<file path="src/rtl/flag_branch_ctrl.sv">
// Condition-flag register and B.cond resolution for the pipelined CPU:
// flag forwarding or hazard stall, wrong-path squash, and a stall counter.
module flag_branch_ctrl #(
    parameter bit          EX_FWD = 1'b1,
    parameter int unsigned CNT_W  = 16
) (
    input  logic             clk,
    input  logic             reset,
    input  logic             stall_ext,
    input  logic             id_valid,
    input  logic             id_setflags,
    input  logic             id_bcond,
    input  logic [3:0]       id_cond,
    input  logic             alu_negative,
    input  logic             alu_overflow,
    input  logic             alu_zero,
    input  logic             alu_carry_out,
    output logic             negative,
    output logic             overflow,
    output logic             zero,
    output logic             carry_out,
    output logic             take_branch,
    output logic             stall_id,
    output logic             kill_id,
    output logic [CNT_W-1:0] stall_count
);

    localparam logic [CNT_W-1:0] CNT_MAX = '1;

    typedef enum logic {
        RUN  = 1'b0,
        KILL = 1'b1
    } state_t;

    state_t     state;
    logic       ex_sf;
    logic [3:0] flags;     // {N, V, Z, C}
    logic [3:0] alu_flags;
    logic [3:0] eff;
    logic       n, v, z, c;
    logic       cond_hit;

    assign alu_flags = {alu_negative, alu_overflow, alu_zero, alu_carry_out};
    assign negative  = flags[3];
    assign overflow  = flags[2];
    assign zero      = flags[1];
    assign carry_out = flags[0];

    // Flags seen by B.cond: forwarded from EX when allowed, else committed.
    always_comb begin
        eff = flags;
        if (ex_sf && EX_FWD) begin
            eff = alu_flags;
        end
        {n, v, z, c} = eff;
    end

    always_comb begin
        cond_hit = 1'b0;
        case (id_cond)
            4'b0000: cond_hit = z;
            4'b0001: cond_hit = !z;
            4'b0010: cond_hit = c;
            4'b0011: cond_hit = !c;
            4'b0100: cond_hit = n;
            4'b0101: cond_hit = !n;
            4'b0110: cond_hit = v;
            4'b0111: cond_hit = !v;
            4'b1000: cond_hit = c && !z;
            4'b1001: cond_hit = !(c && !z);
            4'b1010: cond_hit = (n == v);
            4'b1011: cond_hit = (n != v);
            4'b1100: cond_hit = !z && (n == v);
            4'b1101: cond_hit = !(!z && (n == v));
            default: cond_hit = 1'b1;
        endcase
    end

    // Control outputs are held low while reset is asserted.
    always_comb begin
        kill_id     = reset && (state == KILL);
        stall_id    = reset && id_valid && id_bcond && ex_sf && !EX_FWD && !kill_id;
        take_branch = reset && id_valid && id_bcond && !stall_id && !kill_id && cond_hit;
    end

    always_ff @(posedge clk) begin
        if (!reset) begin
            state       <= RUN;
            ex_sf       <= 1'b0;
            flags       <= 4'b0000;
            stall_count <= '0;
        end else if (!stall_ext) begin
            if (ex_sf) begin
                flags <= alu_flags;
            end
            // Stalled or squashed instructions leave a non-flag-setting bubble.
            ex_sf <= id_valid && id_setflags && !stall_id && !kill_id;
            if (stall_id && (stall_count != CNT_MAX)) begin
                stall_count <= stall_count + CNT_W'(1);
            end
            case (state)
                RUN:     state <= take_branch ? KILL : RUN;
                KILL:    state <= RUN;
                default: state <= RUN;
            endcase
        end
    end

endmodule
</file>
<file path="config.mk">
export PLATFORM = asap7
export DESIGN_NAME = flag_branch_ctrl
export DESIGN_NICKNAME = d
export VERILOG_FILES = /design/src/rtl/flag_branch_ctrl.sv
export SDC_FILE = /design/constraint.sdc
export NUM_CORES = 1
export LEC_CHECK = 0
export BUFFER_PORTS_ARGS = -buffer_cell BUFx2_ASAP7_75t_R
export CORE_MARGIN = 1
export CORE_UTILIZATION = 42
export CORNER = BC
export CTS_CLUSTER_SIZE = 25
export DETAILED_ROUTE_END_ITERATION = 10
export PLACE_DENSITY = 0.73
export SLEW_MARGIN = 20
export SYNTH_ARGS = -nofsm -noshare
export SYNTH_HDL_FRONTEND = slang
export SYNTH_SLANG_ARGS = --single-unit
</file>
<file path="constraint.sdc">
# times in ps, capacitances in fF
create_clock -name clk -period 210 [get_ports clk]
set_input_delay 31.5 -clock clk [delete_from_list [all_inputs] [get_ports clk]]
set_output_delay 31.5 -clock clk [all_outputs]
set_load 3 [all_outputs]
</file>
==> summary.txt, run 1 <==
Run status
  – Status: finished, violations left
  – Failing checks: setup timing

Pwr
  – Leak: 9.29 nW
  – Pwr dens: 12000 nW/um2
  – Maximum vdd ir drop: 3660 uV

Min path
  – Worst Hold Class: in2reg
  – Hold EP: ex_sf
  – Min-delay src: reset
  – Hold path depth: 2

Floorplanning
  – Die area: 45.4 um2
  – Top Ports: 37
  – CORE AREA: 21.6 um2
  – Die Y: 6.74 um
  – Core Rows: 17
  – Initial Util: 43.7%
  – Die width: 6.74 um

Routing
  – Final Routed Wirelength: 201 um
  – First-pass iteration count of the detailed router: 2
  – ANT nets after route: 0
  – Wirelength per Cell: 1.23 um
  – DR iter-0 viols: 18
  – Total number of vias: 855
  – Drt via density: 5.25
  – # DRC: 0

Cells and area
  – FF+latch area: 1.75 um2
  – Share of cells above drive strength 1: 58.1%
  – Diode count: 0
  – Nets@finish: 145
  – Filler cells: 141
  – Area of the multi-input gates: 5.74 um2
  – Area Overhead vs Synth: 43.7%
  – Final Non-Filler Cells: 163

Run
  – Max cap viols: 0

Synthesis
  – Seq cells post-synth: 6
  – Sequential-to-total area share from yosys stat: 18.5%
  – Asr flop ratio synth: 0%
  – Synth Instances: 88
  – Top_reg_cell synth: DFFHQNx1
  – Synth top area share: 18.5%
  – Mapped Area: 9.43 um2
  – Synth cell count leaders: 18 x BUFx2, 9 x AND2x2, 8 x INVx1
  – Synth Warn #: 1
  – Area contributors post-synth: DFFHQNx1 19%, BUFx2 14%, XNOR2x2 10%, AND2x2 8.3%, OA211x2 7.4%
  – Cell taking the most area after synthesis: DFFHQNx1
  – Leading cell type by number of instances after synthesis: BUFx2
  – Syn Area/Cell: 0.107 um2
  – Distinct cell type count after synthesis: 26

STA
  – Fin. Hold Viols: 0
  – F_max: 3810 MHz
  – Slew @ Worst Pin: 32.0 ps
  – Crit share post-route: 125%
  – Final setup margin: -52.8 ps
  – Fin crit period: 263 ps
  – RSZ-0062 raised after global routing: true
  – Pins Over Slew Limit: 0
  – Clk_skew: 1.03 ps
  – Slew headroom: 90.0%
  – Final Setup Violations: 1

Worst setup path
  – FF-to-FF Start: ex_sf
  – Critical Path Fanout Max: 7
  – Reg2reg setup slack: 13 ps
  – Critical Path Source Type: register
  – Worst Path Required: 179 ps
  – CP Data Arrival Time: 231 ps
  – Worst R2R End: state
  – Worst setup EP type: output port
  – Worst reg-to-reg path cell count: 8
  – Critical path type: reg2out

Global routing
  – Number of global-route vias before repair: 842
  – Largest net degree at the start of global routing: 11
  – Global-route wire length before repair: 314 um
  – Overall Global Routing Usage: 5.62%
  – Gr ovfl total: 0

Clocking
  – CTS hold repair buffers: 0
  – Clock Tree Buf Depth: 2
  – Num CTS Buffers: 3
  – Worst-Skew Late Latency: 26 ps
  – Clock sink count: 6
  – H-tree depth: 1
  – Worst-path clk slew: 9 ps
  – Root buf cell: BUFx2
  – CTS tree: built

Placed design
  – GP Congestion: 0.507
  – Inst Count DP: 158
  – Pre-CTS setup slack: -30.1 ps
  – Detail Placement HPWL: 173 um
  – IO Port Bufs: 19
==> sequential cells by signal (all words and copies together), names as in the netlist <==
name and cells:
flags 4, ex_sf 1, state 1
==> cell type report <==
class / count / share of cell area, %
Tap cell: 34 / 7.31
Inverter: 12 / 4.95
Sequential cell: 6 / 12.9
Timing Repair Buffer: 41 / 25.4
Tie cell: 17 / 5.48
Clock buffer: 3 / 1.61
Multi-Input combinational cell: 50 / 42.4
==> stage by stage <==
step                      hold WS (ps)  instance area, um2  power [mW]  utilization [%]  TNS, ps
after floorplan                   34.4                10.3       0.108                -    -9.64
after global placement            55.8                13.0       0.127             60.4    -28.6
after detailed placement          55.7                13.0       0.127             60.4    -30.1
after CTS                         27.7                13.5       0.162             62.6    -56.7
after global routing              28.2                13.6       0.168             62.9    -57.5
final                             27.9                13.6       0.163             62.9    -52.8
==> where the power goes <==
group,switching (mW),internal [mW],total (mW)
logic,0.0361,0.0442,0.0803
clock network,0.0153,0.0190,0.0343
registers,0.00193,0.0463,0.0483
total,0.0533,0.109,0.163
==> layout by cell type (no fill, tap or decap), drive strengths merged, types with 2 or more instances in the layout <==
cell type	n
NAND2	3
AO32	3
TIELO	17
XNOR2	6
DFFHQN	6
AND4	2
AND5	2
OA211	6
BUF	44
OR3	3
AND2	10
INV	12
AND3	3
OA21	2
AO21	4
==> what timing repair did <==
action,4_1_cts,5_1_grt
setup endpoints to repair,1,1
pin swaps,5,8
gates resized for setup,2,1
setup buffers,2,0
gates cloned,0,0
==> kinds of logic (layout without fill, tap and decap cells) <==
group | Yosys count | in the layout | synth area share, %
flops | 6 | 6 | 18.5
buf+inv | 31 | 56 | 22.6
compound gates | 19 | 19 | 22.9
xor+xnor | 6 | 6 | 10.2
other cells | 1 | 17 | 0.464
simple gates | 25 | 25 | 25.3
==> critical path, stage by stage, from the launching register on <==
cell and delay [ps]:
DFFHQNx1 41, BUFx6f 19, INVx8 6, AND2x4 14, OR3x1 17, OA211x2 25, OA211x2 22, OR4x1 28
AND5x2 20, BUFx6f 13
==> per-layer routing <==
metal / wire length (um) / part of all wire (%) / global-route usage, % / vias to the layer above
M5: 16 / 8.0 / 2.89 / 0
M2: 67 / 33 / 10.0 / 426
M4: 24 / 12 / 3.69 / 25
M3: 93 / 46 / 11.1 / 56
M6: 0 / 0 / 0 / 0
M7: 0 / 0 / 0 / -
M1: - / - / - / 348
==> worst max path at each step <==
stage / start / endpoint / slack, ps / cells past startpoint
2_1_floorplan: flags[2] / take_branch / -10 / 7
5_1_grt: ex_sf / take_branch / -57 / 10
3_3_place_gp: ex_sf / take_branch / -29 / 9
6_report: ex_sf / take_branch / -53 / 9
4_1_cts: ex_sf / take_branch / -57 / 9
3_5_place_dp: ex_sf / take_branch / -30 / 9
Power figures use the tool's default switching activity.
==> run 2, diff against run 1 <==
==> constraint.sdc (replaced) <==
# times in ps, capacitances in fF
create_clock -name clk -period 240 [get_ports clk]
set_input_delay 36 -clock clk [delete_from_list [all_inputs] [get_ports clk]]
set_output_delay 36 -clock clk [all_outputs]
set_load 3 [all_outputs]
==> summary.txt, run 2 (same netlist as run 1, synthesis figures left out) <==
Clocking
  – Worst-path clk slew: 9 ps
  – CTS hold repair buffers: 0
  – CTS tree: built
  – Num CTS Buffers: 3
  – Root buf cell: BUFx2
  – H-tree depth: 1
  – Worst-Skew Late Latency: 26 ps
  – Clock sink count: 6
  – Clock Tree Buf Depth: 2

Floorplanning
  – Top Ports: 37
  – CORE AREA: 21.6 um2
  – Initial Util: 43.7%
  – Die width: 6.74 um
  – Die Y: 6.74 um
  – Core Rows: 17
  – Die area: 45.4 um2

Pwr
  – Maximum vdd ir drop: 2200 uV
  – Pwr dens: 10900 nW/um2
  – Leak: 8.12 nW

STA
  – Clk_skew: 0.892 ps
  – Pins Over Slew Limit: 0
  – RSZ-0062 raised after global routing: true
  – Final hold slack: 31.0 ps
  – Final setup margin: -30.7 ps
  – Fin crit period: 271 ps
  – Setup TNS: -30.7 ps
  – Slew @ Worst Pin: 34.6 ps
  – Crit share post-route: 113%
  – Slew headroom: 89.2%
  – F_max: 3690 MHz
  – Final Setup Violations: 1
  – Fin. Hold Viols: 0

Run status
  – Failing checks: setup timing
  – Status: finished, violations left

Routing
  – Total number of vias: 790
  – Final Routed Wirelength: 186 um
  – First-pass iteration count of the detailed router: 2
  – WL M4: 15 um
  – ANT nets after route: 0
  – DR iter-0 viols: 3
  – Drt via density: 5.27
  – WL M2: 61 um
  – WL M3: 87 um
  – Wirelength per Cell: 1.24 um
  – # DRC: 0

Worst setup path
  – Worst stage delay on the critical path: 38 ps
  – Cell Chain, Critical Path: BUFx6f > INVx8 > AND2x4 > OR3x1 > OA211x2 > OA211x2 > OR4x1 > AND5x1 > BUFx3
  – Worst Path Required: 204 ps
  – Critical path type: reg2out
  – Worst setup EP type: output port
  – CP Data Arrival Time: 235 ps
  – Crit path top cell by count: OA211x2
  – Slowest stage cell, crit path: DFFHQNx1
  – Critical Path Source Type: register
  – Critical Path Fanout Max: 7

Cells and area
  – Top reg by flops: flags
  – Area Overhead vs Synth: 29.2%
  – Diode count: 0
  – Most common cell after layout, fill and taps aside: BUFx2
  – Finished Core Util: 56.5%
  – Top Registers: flags: 4 flops, ex_sf: 1 flops, state: 1 flops
  – Max reg flops: 4
  – Filler cells: 153
  – Nets@finish: 132
  – Most frequent cells in the layout: 21 x BUFx2, 17 x TIELOx1, 9 x AND2x2
  – Share of cells above drive strength 1: 52.6%

Global routing
  – Number of global-route vias before repair: 823
  – Gr ovfl total: 0
  – Global-route wire length before repair: 315 um
  – Overall Global Routing Usage: 5.51%
  – Largest net degree at the start of global routing: 11

Min path
  – Worst Hold Class: in2reg

Placed design
  – IO Port Bufs: 19
  – Detail Placement HPWL: 165 um
  – Pre-CTS setup slack: -5.05 ps
  – GP Congestion: 0.508

Run
  – Max cap viols: 0
[run 2: worst max-delay path: cells and delay by family, from the launching register on]
family	cells	cell delay, ps
flip-flops	1	38
buffers and inverters	3	39
AND/OR/NAND/NOR	4	80
AO/OA/AOI/OAI	2	49
[run 2: where the power goes]
part | total, mW | switching (mW) | internal, mW
Combinational | 0.0611 | 0.0289 | 0.0322
Sequential | 0.0424 | 0.00186 | 0.0406
Clock | 0.0297 | 0.0132 | 0.0166
Total | 0.133 | 0.0439 | 0.0893
[run 2: worst paths after layout]
path	slack [ps]	to	depth (start not counted)	start
setup reg to reg	42	state	8	ex_sf
setup / recovery	-31	take_branch	9	ex_sf
hold / removal	31	ex_sf	2	reset
hold reg to reg	60	flags[3]	2	flags[3]
[run 2: area by class of cell]
cell class,count,area (um2),area share [%]
timing repair buffer,28,2.30,18.9
inverter,12,0.671,5.50
clock buffer,3,0.219,1.79
tap,34,0.991,8.13
sequential,6,1.75,14.4
multi-input combinational,50,5.51,45.2
tie,17,0.744,6.10
[run 2: metal layers]
| metal | global-route usage (%) | share of wire (%) |
|---|---|---|
| M7 | 0 | 0 |
| M6 | 0 | 0 |
| M5 | 4.28 | 12 |
| M4 | 2.53 | 8.1 |
| M3 | 10.8 | 47 |
| M2 | 9.61 | 33 |
[run 2: metrics by stage]
stage	area, um2	total power, mW	cells
5_1_grt	12.2	0.138	150
4_1_cts	12.2	0.134	150
3_3_place_gp	11.8	0.103	146
6_report	12.2	0.133	150
3_5_place_dp	11.8	0.103	146
2_1_floorplan	10.1	0.0942	104
[run 2: repair_timing]
action	4_1_cts	5_1_grt
pin swaps	3	5
setup buffers	1	0
hold endpoints to repair	0	0
resized for setup	3	0
setup endpoints to repair	1	1
==> run 3, diff against run 2 <==
--- a/config.mk
+++ b/config.mk
@@ -6,7 +6,6 @@
 export NUM_CORES = 1
 export LEC_CHECK = 0
 export BUFFER_PORTS_ARGS = -buffer_cell BUFx2_ASAP7_75t_R
-export CORE_MARGIN = 1
 export CORE_UTILIZATION = 42
 export CORNER = BC
 export CTS_CLUSTER_SIZE = 25
==> constraint.sdc (replaced) <==
# times in ps, capacitances in fF
create_clock -name clk -period 240 [get_ports clk]
set_input_delay 48 -clock clk [delete_from_list [all_inputs] [get_ports clk]]
set_output_delay 48 -clock clk [all_outputs]
set_load 3 [all_outputs]
==> summary.txt, run 3 (same netlist as run 1, synthesis figures left out) <==
Cells and area
  – Final Non-Filler Cells: 157
  – Most frequent cells in the layout: 22 x BUFx2, 17 x TIELOx1, 14 x BUFx3
  – Top Registers: flags: 4 flops, ex_sf: 1 flops, state: 1 flops
  – Diode count: 0
  – Area Overhead vs Synth: 37.4%
  – Most common cell after layout, fill and taps aside: BUFx2
  – Max reg flops: 4
  – Nets@finish: 139
  – Top reg by flops: flags
  – Share of cells above drive strength 1: 56.1%
  – Filler cells: 140

Clocking
  – CTS tree: built
  – Clock Tree Buf Depth: 2
  – Worst-path clk slew: 9 ps
  – Clock sink count: 6
  – CTS hold repair buffers: 0
  – Root buf cell: BUFx2
  – Post-CTS Setup Repair Bufs: 0
  – Worst-Skew Late Latency: 26 ps
  – H-tree depth: 1
  – Num CTS Buffers: 3

Pwr
  – Int Power: 0.0931 mW
  – Maximum vdd ir drop: 2890 uV
  – Pwr dens: 10700 nW/um2
  – Seq pwr share: 30.8%
  – Sw Ratio: 32.5%
  – Gate power share: 47.9%
  – NetSw: 0.0449 mW
  – Leak: 8.59 nW
  – Power share of the clock group: 21.3%

Floorplanning
  – Die area: 45.4 um2
  – Die width: 6.74 um
  – Die Y: 6.74 um
  – Core Rows: 17
  – Top Ports: 37
  – CORE AREA: 21.6 um2
  – Initial Util: 43.7%

Worst setup path
  – Critical path type: reg2out
  – Worst Path Required: 192 ps
  – Worst setup EP type: output port
  – Critical Path Source Type: register
  – CP Data Arrival Time: 234 ps
  – Critical Path Fanout Max: 5

Global routing
  – Overall Global Routing Usage: 5.44%
  – Largest net degree at the start of global routing: 11
  – Number of global-route vias before repair: 819
  – Gr ovfl total: 0
  – Global-route wire length before repair: 306 um

Run status
  – Failing checks: setup timing
  – Status: finished, violations left

STA
  – Crit share post-route: 118%
  – Final setup margin: -42.2 ps
  – F_max: 3540 MHz
  – Clk_skew: 0.838 ps
  – Fin. Hold Viols: 0
  – Fin crit period: 282 ps
  – Final Setup Violations: 1
  – Pins Over Slew Limit: 0
  – Setup TNS: -42.2 ps
  – Final hold slack: 44.1 ps
  – RSZ-0062 raised after global routing: true
  – Slew headroom: 89.1%
  – Slew @ Worst Pin: 35.0 ps

Min path
  – Worst Hold Class: in2reg

Routing
  – Total number of vias: 816
  – DR iter-0 viols: 20
  – ANT nets after route: 0
  – # DRC: 0
  – Drt via density: 5.20
  – Wirelength per Cell: 1.22 um
  – Final Routed Wirelength: 192 um
  – First-pass iteration count of the detailed router: 4

Placed design
  – GP Congestion: 0.519
  – Inst Count DP: 153
  – IO Port Bufs: 19
  – Detail Placement HPWL: 166 um

Run
  – Max cap viols: 0
run 3: changes by cell type in the layout (fill, tap and decap cells not counted):
cell    delta
AND5x2     +1
BUFx2      +1
AND5x1     -1
BUFx3      +6
run 3: per-stage QoR:
stage	utilization (%)	instance area [um2]	total power, mW	setup WS, ps
after global placement	58.4	12.6	0.108	-20.6
after detailed placement	58.4	12.6	0.108	-22.7
after floorplan	-	10.3	0.0946	0.734
after CTS	60.1	13.0	0.139	-41.2
final	60.1	13.0	0.138	-42.2
after global routing	60.1	13.0	0.143	-48.1
run 3: power groups by stage:
stage	logic, mW	registers, mW	clock network (mW)
after global routing	0.0687	0.0427	0.0314
after detailed placement	0.0652	0.0433	0
after global placement	0.0649	0.0433	0
after floorplan	0.0511	0.0435	0
final	0.0662	0.0425	0.0294
after CTS	0.0661	0.0425	0.0301
run 3: cell type report:
cell class / count / area, um2 / share of cell area [%]
tie: 17 / 0.744 / 5.74
tap: 34 / 0.991 / 7.65
timing repair buffer: 35 / 2.90 / 22.4
sequential: 6 / 1.75 / 13.5
multi-input combinational: 50 / 5.69 / 43.9
clock buffer: 3 / 0.219 / 1.69
inverter: 12 / 0.671 / 5.17
run 3: what timing repair did:
action | in CTS | in global routing
gates resized for setup | 2 | 0
pin swaps | 5 | 1
setup endpoints to repair | 1 | 1
gates cloned | 1 | 0
run 3: worst paths after layout:
path,startpoint,cells after the start,slack (ps),to
min,reset,2,44,ex_sf
min reg2reg,flags[2],2,59,flags[2]
max,ex_sf,9,-42,take_branch
max reg2reg,ex_sf,8,40,state
run 3: critical path, cell delays in order (launching register included):
cell and delay, ps:
DFFHQNx1 41, BUFx6f 18, INVx8 5, AND2x4 14
OR3x1 18, OA211x2 26, OA211x2 22, OR4x1 28
AND5x2 19, BUFx6f 13
run 3: per-layer routing:
layer	vias to the layer above	share of wire (%)	routed length, um	track usage [%]
M2	391	32	62	10.0
M7	-	0	0	0
M4	22	16	30	3.89
M6	0	0	0	0
M1	336	-	-	-
M5	0	6.8	13	2.99
M3	67	44	85	10.0
